<file path="src/rtl/alu_ctrl_pkg.sv">
// Shared definitions for the accumulator ALU controller: opcodes, FSM states
// and the default datapath width.
package alu_ctrl_pkg;

  localparam int ALU_WIDTH_DEFAULT = 16;

  typedef enum logic [2:0] {
    OP_ADD     = 3'b000,
    OP_SUB     = 3'b001,
    OP_AND     = 3'b010,
    OP_OR      = 3'b011,
    OP_ACC_ADD = 3'b100,
    OP_ACC_SUB = 3'b101,
    OP_ACC_CLR = 3'b110,
    OP_ACC_LD  = 3'b111
  } op_e;

  typedef enum logic [1:0] {
    ST_IDLE = 2'd0,
    ST_EXEC = 2'd1,
    ST_RESP = 2'd2
  } state_e;

  // Accumulating arithmetic takes its A operand from the accumulator.
  function automatic logic op_uses_acc(input op_e op);
    return (op == OP_ACC_ADD) || (op == OP_ACC_SUB);
  endfunction

  // Every ACC_* opcode leaves its result in the accumulator.
  function automatic logic op_writes_acc(input op_e op);
    return (op == OP_ACC_ADD) || (op == OP_ACC_SUB) ||
           (op == OP_ACC_CLR) || (op == OP_ACC_LD);
  endfunction

endpackage

</file>
<file path="src/rtl/alu16_core.sv">
// Purely combinational ALU: add/sub with carry-borrow and signed overflow,
// bitwise AND/OR, clear and pass-through of A.
module alu16_core
  import alu_ctrl_pkg::*;
#(
  parameter int WIDTH = ALU_WIDTH_DEFAULT
) (
  input  logic [WIDTH-1:0] a,
  input  logic [WIDTH-1:0] b,
  input  logic [2:0]       op,
  output logic [WIDTH-1:0] res,
  output logic             c,
  output logic             z,
  output logic             o
);

  logic [WIDTH:0] w_sum;
  logic [WIDTH:0] w_diff;

  assign w_sum  = {1'b0, a} + {1'b0, b};
  assign w_diff = {1'b0, a} - {1'b0, b};

  always_comb begin
    res = '0;
    c   = 1'b0;
    o   = 1'b0;
    case (op_e'(op))
      OP_ADD, OP_ACC_ADD: begin
        res = w_sum[WIDTH-1:0];
        c   = w_sum[WIDTH];
        // Same-sign operands producing an opposite-sign result
        o   = (a[WIDTH-1] == b[WIDTH-1]) && (w_sum[WIDTH-1] != a[WIDTH-1]);
      end
      OP_SUB, OP_ACC_SUB: begin
        res = w_diff[WIDTH-1:0];
        c   = w_diff[WIDTH];
        o   = (a[WIDTH-1] != b[WIDTH-1]) && (w_diff[WIDTH-1] != a[WIDTH-1]);
      end
      OP_AND:     res = a & b;
      OP_OR:      res = a | b;
      OP_ACC_CLR: res = '0;
      OP_ACC_LD:  res = a;
      default:    res = '0;
    endcase
  end

  assign z = (res == '0);

endmodule

</file>
<file path="src/rtl/alu_ctrl.sv">
// Command/response wrapper around alu16_core: IDLE->EXEC->RESP handshake FSM,
// operand and response registers, accumulator and completed-response counter.
module alu_ctrl
  import alu_ctrl_pkg::*;
#(
  parameter int WIDTH = ALU_WIDTH_DEFAULT
) (
  input  logic             clk,
  input  logic             rst_n,
  input  logic             cmd_valid,
  output logic             cmd_ready,
  input  logic [2:0]       cmd_op,
  input  logic [WIDTH-1:0] cmd_a,
  input  logic [WIDTH-1:0] cmd_b,
  output logic             rsp_valid,
  input  logic             rsp_ready,
  output logic [WIDTH-1:0] rsp_res,
  output logic             rsp_c,
  output logic             rsp_z,
  output logic             rsp_o,
  output logic [WIDTH-1:0] acc,
  output logic [7:0]       op_cnt
);

  state_e           r_state;
  state_e           w_state_next;
  logic             w_cmd_ready;
  logic             w_rsp_valid;
  logic             w_accept;
  logic             w_done;

  op_e              r_op;
  logic [WIDTH-1:0] r_a;
  logic [WIDTH-1:0] r_b;
  logic [WIDTH-1:0] r_rsp_res;
  logic             r_rsp_c;
  logic             r_rsp_z;
  logic             r_rsp_o;
  logic [WIDTH-1:0] r_acc;
  logic [7:0]       r_op_cnt;

  logic [WIDTH-1:0] w_alu_a;
  logic [WIDTH-1:0] w_alu_res;
  logic             w_alu_c;
  logic             w_alu_z;
  logic             w_alu_o;

  always_ff @(posedge clk or negedge rst_n) begin
    if (!rst_n) begin
      r_state <= ST_IDLE;
    end else begin
      r_state <= w_state_next;
    end
  end

  always_comb begin
    w_state_next = r_state;
    w_cmd_ready  = 1'b0;
    w_rsp_valid  = 1'b0;
    case (r_state)
      ST_IDLE: begin
        w_cmd_ready = 1'b1;
        if (cmd_valid) w_state_next = ST_EXEC;
      end
      ST_EXEC: w_state_next = ST_RESP;
      ST_RESP: begin
        w_rsp_valid = 1'b1;
        if (rsp_ready) w_state_next = ST_IDLE;
      end
      default: w_state_next = ST_IDLE;
    endcase
  end

  assign w_accept = w_cmd_ready & cmd_valid;
  assign w_done   = w_rsp_valid & rsp_ready;
  assign w_alu_a  = op_uses_acc(r_op) ? r_acc : r_a;

  alu16_core #(
    .WIDTH(WIDTH)
  ) u_core (
    .a  (w_alu_a),
    .b  (r_b),
    .op (r_op),
    .res(w_alu_res),
    .c  (w_alu_c),
    .z  (w_alu_z),
    .o  (w_alu_o)
  );

  always_ff @(posedge clk or negedge rst_n) begin
    if (!rst_n) begin
      r_op      <= OP_ADD;
      r_a       <= '0;
      r_b       <= '0;
      r_rsp_res <= '0;
      r_rsp_c   <= 1'b0;
      r_rsp_z   <= 1'b0;
      r_rsp_o   <= 1'b0;
      r_acc     <= '0;
      r_op_cnt  <= '0;
    end else begin
      if (w_accept) begin
        r_op <= op_e'(cmd_op);
        r_a  <= cmd_a;
        r_b  <= cmd_b;
      end
      // The core's result is exactly the new accumulator value for ACC_* ops
      if (r_state == ST_EXEC) begin
        r_rsp_res <= w_alu_res;
        r_rsp_c   <= w_alu_c;
        r_rsp_z   <= w_alu_z;
        r_rsp_o   <= w_alu_o;
        if (op_writes_acc(r_op)) r_acc <= w_alu_res;
      end
      if (w_done) r_op_cnt <= r_op_cnt + 8'd1;
    end
  end

  assign cmd_ready = w_cmd_ready;
  assign rsp_valid = w_rsp_valid;
  assign rsp_res   = r_rsp_res;
  assign rsp_c     = r_rsp_c;
  assign rsp_z     = r_rsp_z;
  assign rsp_o     = r_rsp_o;
  assign acc       = r_acc;
  assign op_cnt    = r_op_cnt;

endmodule

</file>
<file path="config.mk">
export PLATFORM = asap7
export DESIGN_NAME = alu_ctrl
export DESIGN_NICKNAME = d
export VERILOG_FILES = /design/src/rtl/alu_ctrl_pkg.sv /design/src/rtl/alu16_core.sv /design/src/rtl/alu_ctrl.sv
export SDC_FILE = /design/constraint.sdc
export NUM_CORES = 1
export LEC_CHECK = 0
export ABC_AREA = 1
export BUFFER_PORTS_ARGS = -buffer_cell BUFx3_ASAP7_75t_R
export CORE_MARGIN = 1.2
export CORE_UTILIZATION = 46
export CORNER = TC
export DETAILED_ROUTE_END_ITERATION = 8
export MAX_ROUTING_LAYER = M5
export PLACE_DENSITY = 0.67
export SYNTH_ARGS = -nofsm -noshare
export SYNTH_HDL_FRONTEND = slang
export SYNTH_SLANG_ARGS = --single-unit
</file>
<file path="constraint.sdc">
# times in ps, capacitances in fF
create_clock -name clk -period 1090 [get_ports clk]
set_input_delay 109 -clock clk [delete_from_list [all_inputs] [get_ports clk]]
set_output_delay 109 -clock clk [all_outputs]
set_load 3 [all_outputs]
</file>
# Word level (Yosys, flattened, before mapping)
# Cells that the tools add are included.
# totals
ff_bits	80
in_bits	39
out_inout_bits	45
wordCells	53
# classes
addsub	3
n_eq_ne	15
muxes	9
bitwise_logic	4
n_reduce_logical	12
# op_table
op	count
16-bit one-hot mux with 6 select lines	1
16-bit by 16-bit adder with 17-bit output	1
16-bit by 16-bit subtractor with 17-bit output	1
16-bit AND	1
16-bit logical NOT	1
16-bit two-way mux	1
16-bit bitwise OR	1
3-bit == test (second input constant)	4
8-bit by 1-bit adder with 8-bit output (second input constant)	1
3-bit by 2-bit == test with 1-bit output (second input constant)	2
2-bit one-hot mux with 3 select lines	1
2-bit two-way mux	2
2-bit != test (second input constant)	2
1-bit one-hot mux with 2 select lines	2
2-bit AND reduction	2
2-bit OR reduction	2
3-bit by 1-bit == test with 1-bit output (second input constant)	1
3-bit logical NOT	1
1-bit logical OR	3
1-bit != test	3
1-bit AND	2
2-bit by 1-bit == test with 1-bit output (second input constant)	1
2-bit == test (second input constant)	1
1-bit logical AND	2
3 further kinds	4

# Depth between registers and ports, before layout
# Gate-level depths: netlist (run 1).
# logic_depth
ltp_word	7
ltp_mapped	21
mapped_depth_nobuf	18

# By module
# Synthesis (run 1) repeated with hierarchy kept, for this count alone.
# hier_totals
cells_unflattened	858
area_unflattened_um2	102.322
# by_module_without_submodules
mod	instances	cells_per_inst	area_per_inst_um2	seq_area_each_um2
alu_ctrl	1	368	55.404	30.326
alu16_core	1	490	46.918	0.000

# Worst setup path before layout (run 1)
# OpenSTA, ideal clock, no wires.
# synth_timing
path_type	register to register
from	register r_op[2]
to	register r_rsp_z (netlist: rsp_z)
setup_time_ps	22.8
t_arrival_ps	444.9
t_required_ps	1067.2
path_slack_ps	622.4
stages_incl_launch_ff	19
n_path_buf	3
period_less_slack_ps	467.6
path_cell_list	DFFASRHQNx1 BUFx12f INVx4 NAND2x2 BUFx6f NOR2x1 OAI21x1 INVx2 AOI21x1 OAI21x1 AO21x1 AO21x1 BUFx3 FAx1 OA211x2 OAI21x1 NOR3x1 NAND3x1 OAI21x1
# synth_via
elab_chain_cells	6
word_cells_on_any_way	18
cone_classes	2 x add/sub; 7 x eq/ne; 2 x mux; 2 x bitwise; 5 x reduce/logical
# synth_lines
element	line	rtl
from (decl)	alu_ctrl.sv:32	op_e r_op;
from (signal assigned)	alu_ctrl.sv:103	r_op <= op_e'(cmd_op);
3-bit == test	alu_ctrl_pkg.sv:26, alu16_core.sv:27	
1-bit logical OR	alu_ctrl_pkg.sv:26	return (op == OP_ACC_ADD) || (op == OP_ACC_SUB);
16-bit two-way mux	alu_ctrl.sv:76	assign w_alu_a = op_uses_acc(r_op) ? r_acc : r_a;
16-bit by 16-bit subtractor with 17-bit output, or another cell as far along	alu16_core.sv:21	assign w_diff = {1'b0, a} - {1'b0, b};
16-bit one-hot mux with 6 select lines (*)	alu16_core.sv:27	case (op_e'(op))
16-bit logical NOT (*)	alu16_core.sv:47	assign z = (res == '0);
to (signal assigned)	alu_ctrl.sv:111	r_rsp_z <= w_alu_z;
to (decl)	alu_ctrl.sv:37	logic r_rsp_z;
# Mark *: on every way between the ends. The rest lies on a longest branch, timed or not.
# A chain may end at the register's enable or synchronous reset.

# Worst setup path after layout (run 1)
# Ends and elaborated chain as after synthesis.

==> results of run 1 <==
-- cells in the final DEF (no fill, tap or decap), drive strengths merged, types with 11 or more instances in the layout --
master and instances:
AO21 96, NAND2 97, INV 136, BUF 98, AND3 13, NOR2 139, AOI21 87, OAI21 59
DFFASRHQN 80, OA21 11, NAND3 20, XOR2 25, TIEHI 80
-- worst max-delay path, stage by stage (launching register included) --
cell and delay [ps]:
DFFASRHQNx1 59, BUFx3 59, INVx4 61, NAND2x2 77, NAND2x1 31, NAND2x2 28, XOR2x2 46, NAND2x1 29
NOR2x1 14, AO21x1 27, AO21x1 36, FAx1 39, OA211x2 36, OAI21x1 18, NOR3x1 17, NAND3x1 13
OAI21x1 14
-- metrics by stage --
step | std cells | utilization | hold slack (ps)
2_1_floorplan | 927 | - | 56.4
3_3_place_gp | 1088 | 0.524 | 59.0
3_5_place_dp | 1088 | 0.524 | 61.9
4_1_cts | 1104 | 0.531 | 42.3
5_1_grt | 1104 | 0.531 | 40.9
6_report | 1104 | 0.531 | 40.4
-- final timing paths --
| kind | end | cells past startpoint |
|---|---|---|
| setup reg to reg | rsp_z | 16 |
| hold / removal | rsp_res[12] | 1 |
| min in group clk | r_a[13] | 2 |
| setup / recovery | rsp_z | 16 |
| hold reg to reg | rsp_c | 1 |
| max in group asynchronous | r_a[4] | 2 |
-- cell families after synthesis --
group	after synthesis
AO/OA/AOI/OAI	274
XOR/XNOR	25
adder cells (fa/ha/maj)	7
buffers and inverters	165
flip-flops	80
other	1
AND/OR/NAND/NOR	296
-- per-layer routing --
layer / routed length, um / vias to the layer above / GRT usage
M7: 0 / - / -
M6: 0 / 0 / -
M5: 72 / 0 / 0.0249
M4: 162 / 71 / 0.0160
M3: 1130 / 369 / 0.191
M2: 913 / 4210 / 0.225
M1: - / 2931 / -
-- registers in the layout, indices dropped and copies added, names as in the netlist --
name	count
r_b	16
r_op	3
op_cnt	8
acc	16
rsp_z	1
rsp_c	1
rsp_o	1
r_a	16
rsp_res	16
r_state	2
-- area by class of cell --
type / count / area (sq um)
flip-flops and latches: 80 / 30.3
repair buffers: 88 / 7.76
fillers: 1225 / 102
inverters: 130 / 5.85
well taps: 108 / 3.15
clock inverters: 6 / 0.627
clock buffers: 10 / 1.09
multi-input cells: 602 / 63.2
tie cells: 80 / 3.50
==> flow_metrics.env, run 1 <==
export IMPL_r2r_start="r_op[2]"
export IMPL_grt_max_degree=72
export IMPL_insertedDiodeCount=0
export IMPL_syn_area_sq_um=103
export IMPL_cts_resized_gates=0
export IMPL_yosysTopAreaCell="DFFASRHQNx1"
export IMPL_drv_cap=0
export IMPL_rsz0062_at_grt="false"
export IMPL_fmax_mhz=1580
export IMPL_viasPerCell=6.87
export IMPL_cts_max_path_buffers=2
export IMPL_finalClockSkew_ps=6.44
export IMPL_ys_ff_latch=80
export IMPL_synthArstFlopShare=1.00
export IMPL_ff2ff_setup_slack_ps=455
export IMPL_post_place_ws_ps=464
export IMPL_clock_root_buffer="BUFx4"
export IMPL_cp_data_required_time_ps=1140
export IMPL_postCtsHoldBufs=0
export IMPL_synth_fa_ha_area_frac=0.0111
export IMPL_synth_cell_type_count=36
export IMPL_insertion_delay_ps=68
export IMPL_endpoint_kind="flop"
export IMPL_cts_tree="built"
export IMPL_postCtsSetupBuffers=0
export IMPL_die_w_um=17.4
export IMPL_synth_top_cell_area_share=0.295
export IMPL_hpwlAfterDp_um=1780
export IMPL_synth_flop_cell="DFFASRHQNx1"
export IMPL_dieArea_sq_um=301
export IMPL_synth_compound_area_share=0.285
export IMPL_finalSetupViolations=0
export IMPL_die_h_um=17.4
export IMPL_synth_comb_area_leader="compound AO/OA/AOI/OAI gates"
export IMPL_final_net_count=1033
export IMPL_synth_simple_gate_area_frac=0.279
export IMPL_htreeDepth=3
export IMPL_finalCritPeriodShare=0.582
export IMPL_crit_path_max_fanout=30
export IMPL_finalHoldViolCount=0
export IMPL_synth_common_cells="NOR2x1, INVx1, AO21x1"
export IMPL_core_sq_um=217
export IMPL_worst_hold_path_type="primary input to async pin"
export IMPL_drt_initial_drc_count=142
export IMPL_overflow=0
export IMPL_startpoint="r_op[2]"
export IMPL_grtUsageTotal=0.122
export IMPL_worst_slack_ps=455
export IMPL_cts_buffers=9
export IMPL_outcome="complete, no violations"
export IMPL_finalWirelength_um=2280
export IMPL_slew_violations=0
export IMPL_crit_path_start_kind="flop"
export IMPL_start_util=0.473
export IMPL_synth_most_common_cell="NOR2x1"
export IMPL_cts_sinks=80
export IMPL_rows=54
export IMPL_gp_congestion=0.653
export IMPL_final_setup_tns_ps=0
export IMPL_syn_to_final_growth_pct=12.3
export IMPL_grt_pass1_vias=6984
export IMPL_ant_nets=0
export IMPL_io_pins=84
export IMPL_ys_warn_count=1
export IMPL_arrival_ps=685
export IMPL_drtPass1Iterations=4
export IMPL_worstSetupPathType="flop to flop"
export IMPL_drive_gt1_frac=0.191
export IMPL_synth_xor_area_frac=0.0391
export IMPL_synth_area_per_cell_sq_um=0.121
export IMPL_design_area_sq_um=115
export IMPL_fin_crit_ps=635
export IMPL_grt_pass1_wl_um=3600
export IMPL_vias=7581
export IMPL_max_slew_worst_pin_slew_ps=228
export IMPL_ys_top_cells_by_area="DFFASRHQNx1, NOR2x1, AOI21x1, AO21x1, NAND2x1"
export IMPL_place_area_sq_um=114
export IMPL_ys_seq_area_frac=0.295
export IMPL_synth_cells=848
export IMPL_wl_per_cell_um=2.07
export IMPL_clk_pin_slew_ps=31
export IMPL_drc=0
export IMPL_numPortBuffers=83
export IMPL_slew_headroom=0.288
Power of run 1 is not shown: default switching activity piles up to over one toggle a cycle in this logic, so the estimate is an artifact.
==> run 2: changes to the inputs <==
- clock period: 1090 -> 666 ps (I/O delays scaled with it)
==> run 2 against run 1 <==
  * Register-to-register slack worse by 390 ps
  * Maximum frequency grew 5.5%
  * Clock skew decreased by 0.80 ps
  * Die area stayed put
  * Global-route usage fell by 0.088 points
  * Sequential share of layout area shrank 0.14 points
==> flow_metrics.env, run 2 (same netlist as run 1, synthesis figures left out) <==
export IMPL_ant_nets=0
export IMPL_multi_input_area_sq_um=63.2
export IMPL_final_setup_tns_ps=0
export IMPL_finalCritPeriodShare=0.903
export IMPL_final_cells=1107
export IMPL_startpoint="r_op[2]"
export IMPL_dieArea_sq_um=301
export IMPL_vias=7452
export IMPL_die_h_um=17.4
export IMPL_postCtsHoldBufs=1
export IMPL_grt_pass1_vias=6952
export IMPL_postCtsSetupBuffers=0
export IMPL_seq_area_sq_um=30.3
export IMPL_fin_hold_ws_ps=12.7
export IMPL_start_util=0.473
export IMPL_finalHoldViolCount=0
export IMPL_slew_violations=0
export IMPL_viasPerCell=6.73
export IMPL_layout_commonest_cell="NOR2x1"
export IMPL_wl_per_cell_um=2.05
export IMPL_crit_path_start_kind="flop"
export IMPL_finalSetupViolations=0
export IMPL_grt_max_degree=56
export IMPL_grt_pass1_wl_um=3590
export IMPL_drv_cap=0
export IMPL_cts_sinks=80
export IMPL_hpwlAfterDp_um=1800
export IMPL_worst_hold_path_type="primary input to flop"
export IMPL_drtPass1Iterations=4
export IMPL_rsz0062_at_grt="false"
export IMPL_numPortBuffers=83
export IMPL_cts_max_path_buffers=2
export IMPL_fmax_mhz=1660
export IMPL_core_sq_um=217
export IMPL_wl_m3_um=1140
export IMPL_htreeDepth=3
export IMPL_endpoint_kind="flop"
export IMPL_clock_root_buffer="BUFx4"
export IMPL_finalWirelength_um=2270
export IMPL_wl_m4_um=164
export IMPL_gp_congestion=0.669
export IMPL_drive_gt1_frac=0.193
export IMPL_grtUsageTotal=0.121
export IMPL_rows=54
export IMPL_r2r_start="r_op[2]"
export IMPL_place_inst=1090
export IMPL_overflow=0
export IMPL_wl_m2_um=895
export IMPL_cts_resized_gates=0
export IMPL_fin_util=0.534
export IMPL_io_pins=84
export IMPL_outcome="complete, no violations"
export IMPL_drt_initial_drc_count=128
export IMPL_rr_worst_depth=15
export IMPL_worstSetupPathType="flop to flop"
export IMPL_crit_path_max_fanout=20
export IMPL_fin_crit_ps=602
export IMPL_drc=0
export IMPL_insertion_delay_ps=69
export IMPL_fill_cells=1239
export IMPL_finalClockSkew_ps=5.64
export IMPL_die_w_um=17.4
export IMPL_worstSetupEndpoint="rsp_z"
export IMPL_final_net_count=1036
export IMPL_clk_pin_slew_ps=31
export IMPL_r2r_end="rsp_z"
export IMPL_insertedDiodeCount=0
export IMPL_ff2ff_setup_slack_ps=64
export IMPL_cp_data_required_time_ps=716
export IMPL_syn_to_final_growth_pct=12.9
export IMPL_arrival_ps=651
export IMPL_layout_common_cells="NOR2x1, INVx1, AO21x1"
export IMPL_slew_headroom=0.359
export IMPL_cts_tree="built"
export IMPL_cts_buffers=9
export IMPL_max_slew_worst_pin_slew_ps=205
run 2: changes by cell type in the layout (fill, tap and decap cells not counted), sizes merged:
cell,previous run,this run
BUF,98,101
CKINVDC,0,2
INV,136,134
run 2: layout make-up:
class / count / share of cell area
clock buffers: 10 / 0.00942
clock inverters: 6 / 0.00892
inverters: 130 / 0.0504
multi-input cells: 602 / 0.544
flip-flops and latches: 80 / 0.261
well taps: 108 / 0.0271
tie cells: 80 / 0.0301
repair buffers: 91 / 0.0685
run 2: stage by stage:
step / area [sq um] / setup WS [ps]
after floorplan: 106 / 198
after global placement: 114 / 81.2
final: 116 / 64.4
after detailed placement: 114 / 74.0
after CTS: 116 / 72.3
after global routing: 116 / 41.9
run 2: worst max-delay path, stage by stage (launching register included):
cell         delay, ps
DFFASRHQNx1        109
INVx4               51
NAND2x2             71
NAND2x1             31
NAND2x2             28
XOR2x2              46
NAND2x1             30
NOR2x1              14
AO21x1              27
AO21x1              35
FAx1                39
OA211x2             36
OAI21x1             18
NOR3x1              17
NAND3x1             12
OAI21x1             13
run 2: metal layers:
layer | GRT usage | part of all wire
M2 | 0.220 | 0.39
M3 | 0.192 | 0.50
M4 | 0.0168 | 0.072
M5 | 0.0242 | 0.032
M6 | - | 0
M7 | - | 0
run 2: worst min path at each step:
stage                   from  endpoint  slack (ps)  cells past startpoint
global route        cmd_b[1]    r_b[1]           8                      2
CTS                 cmd_a[8]    r_a[8]          11                      2
detailed placement     rsp_c     rsp_c          60                      1
global placement       rsp_c     rsp_c          59                      1
finish              cmd_a[8]    r_a[8]          13                      2
floorplan              rst_n    acc[0]          45                      0
Power of run 2 is left out for the same reason.
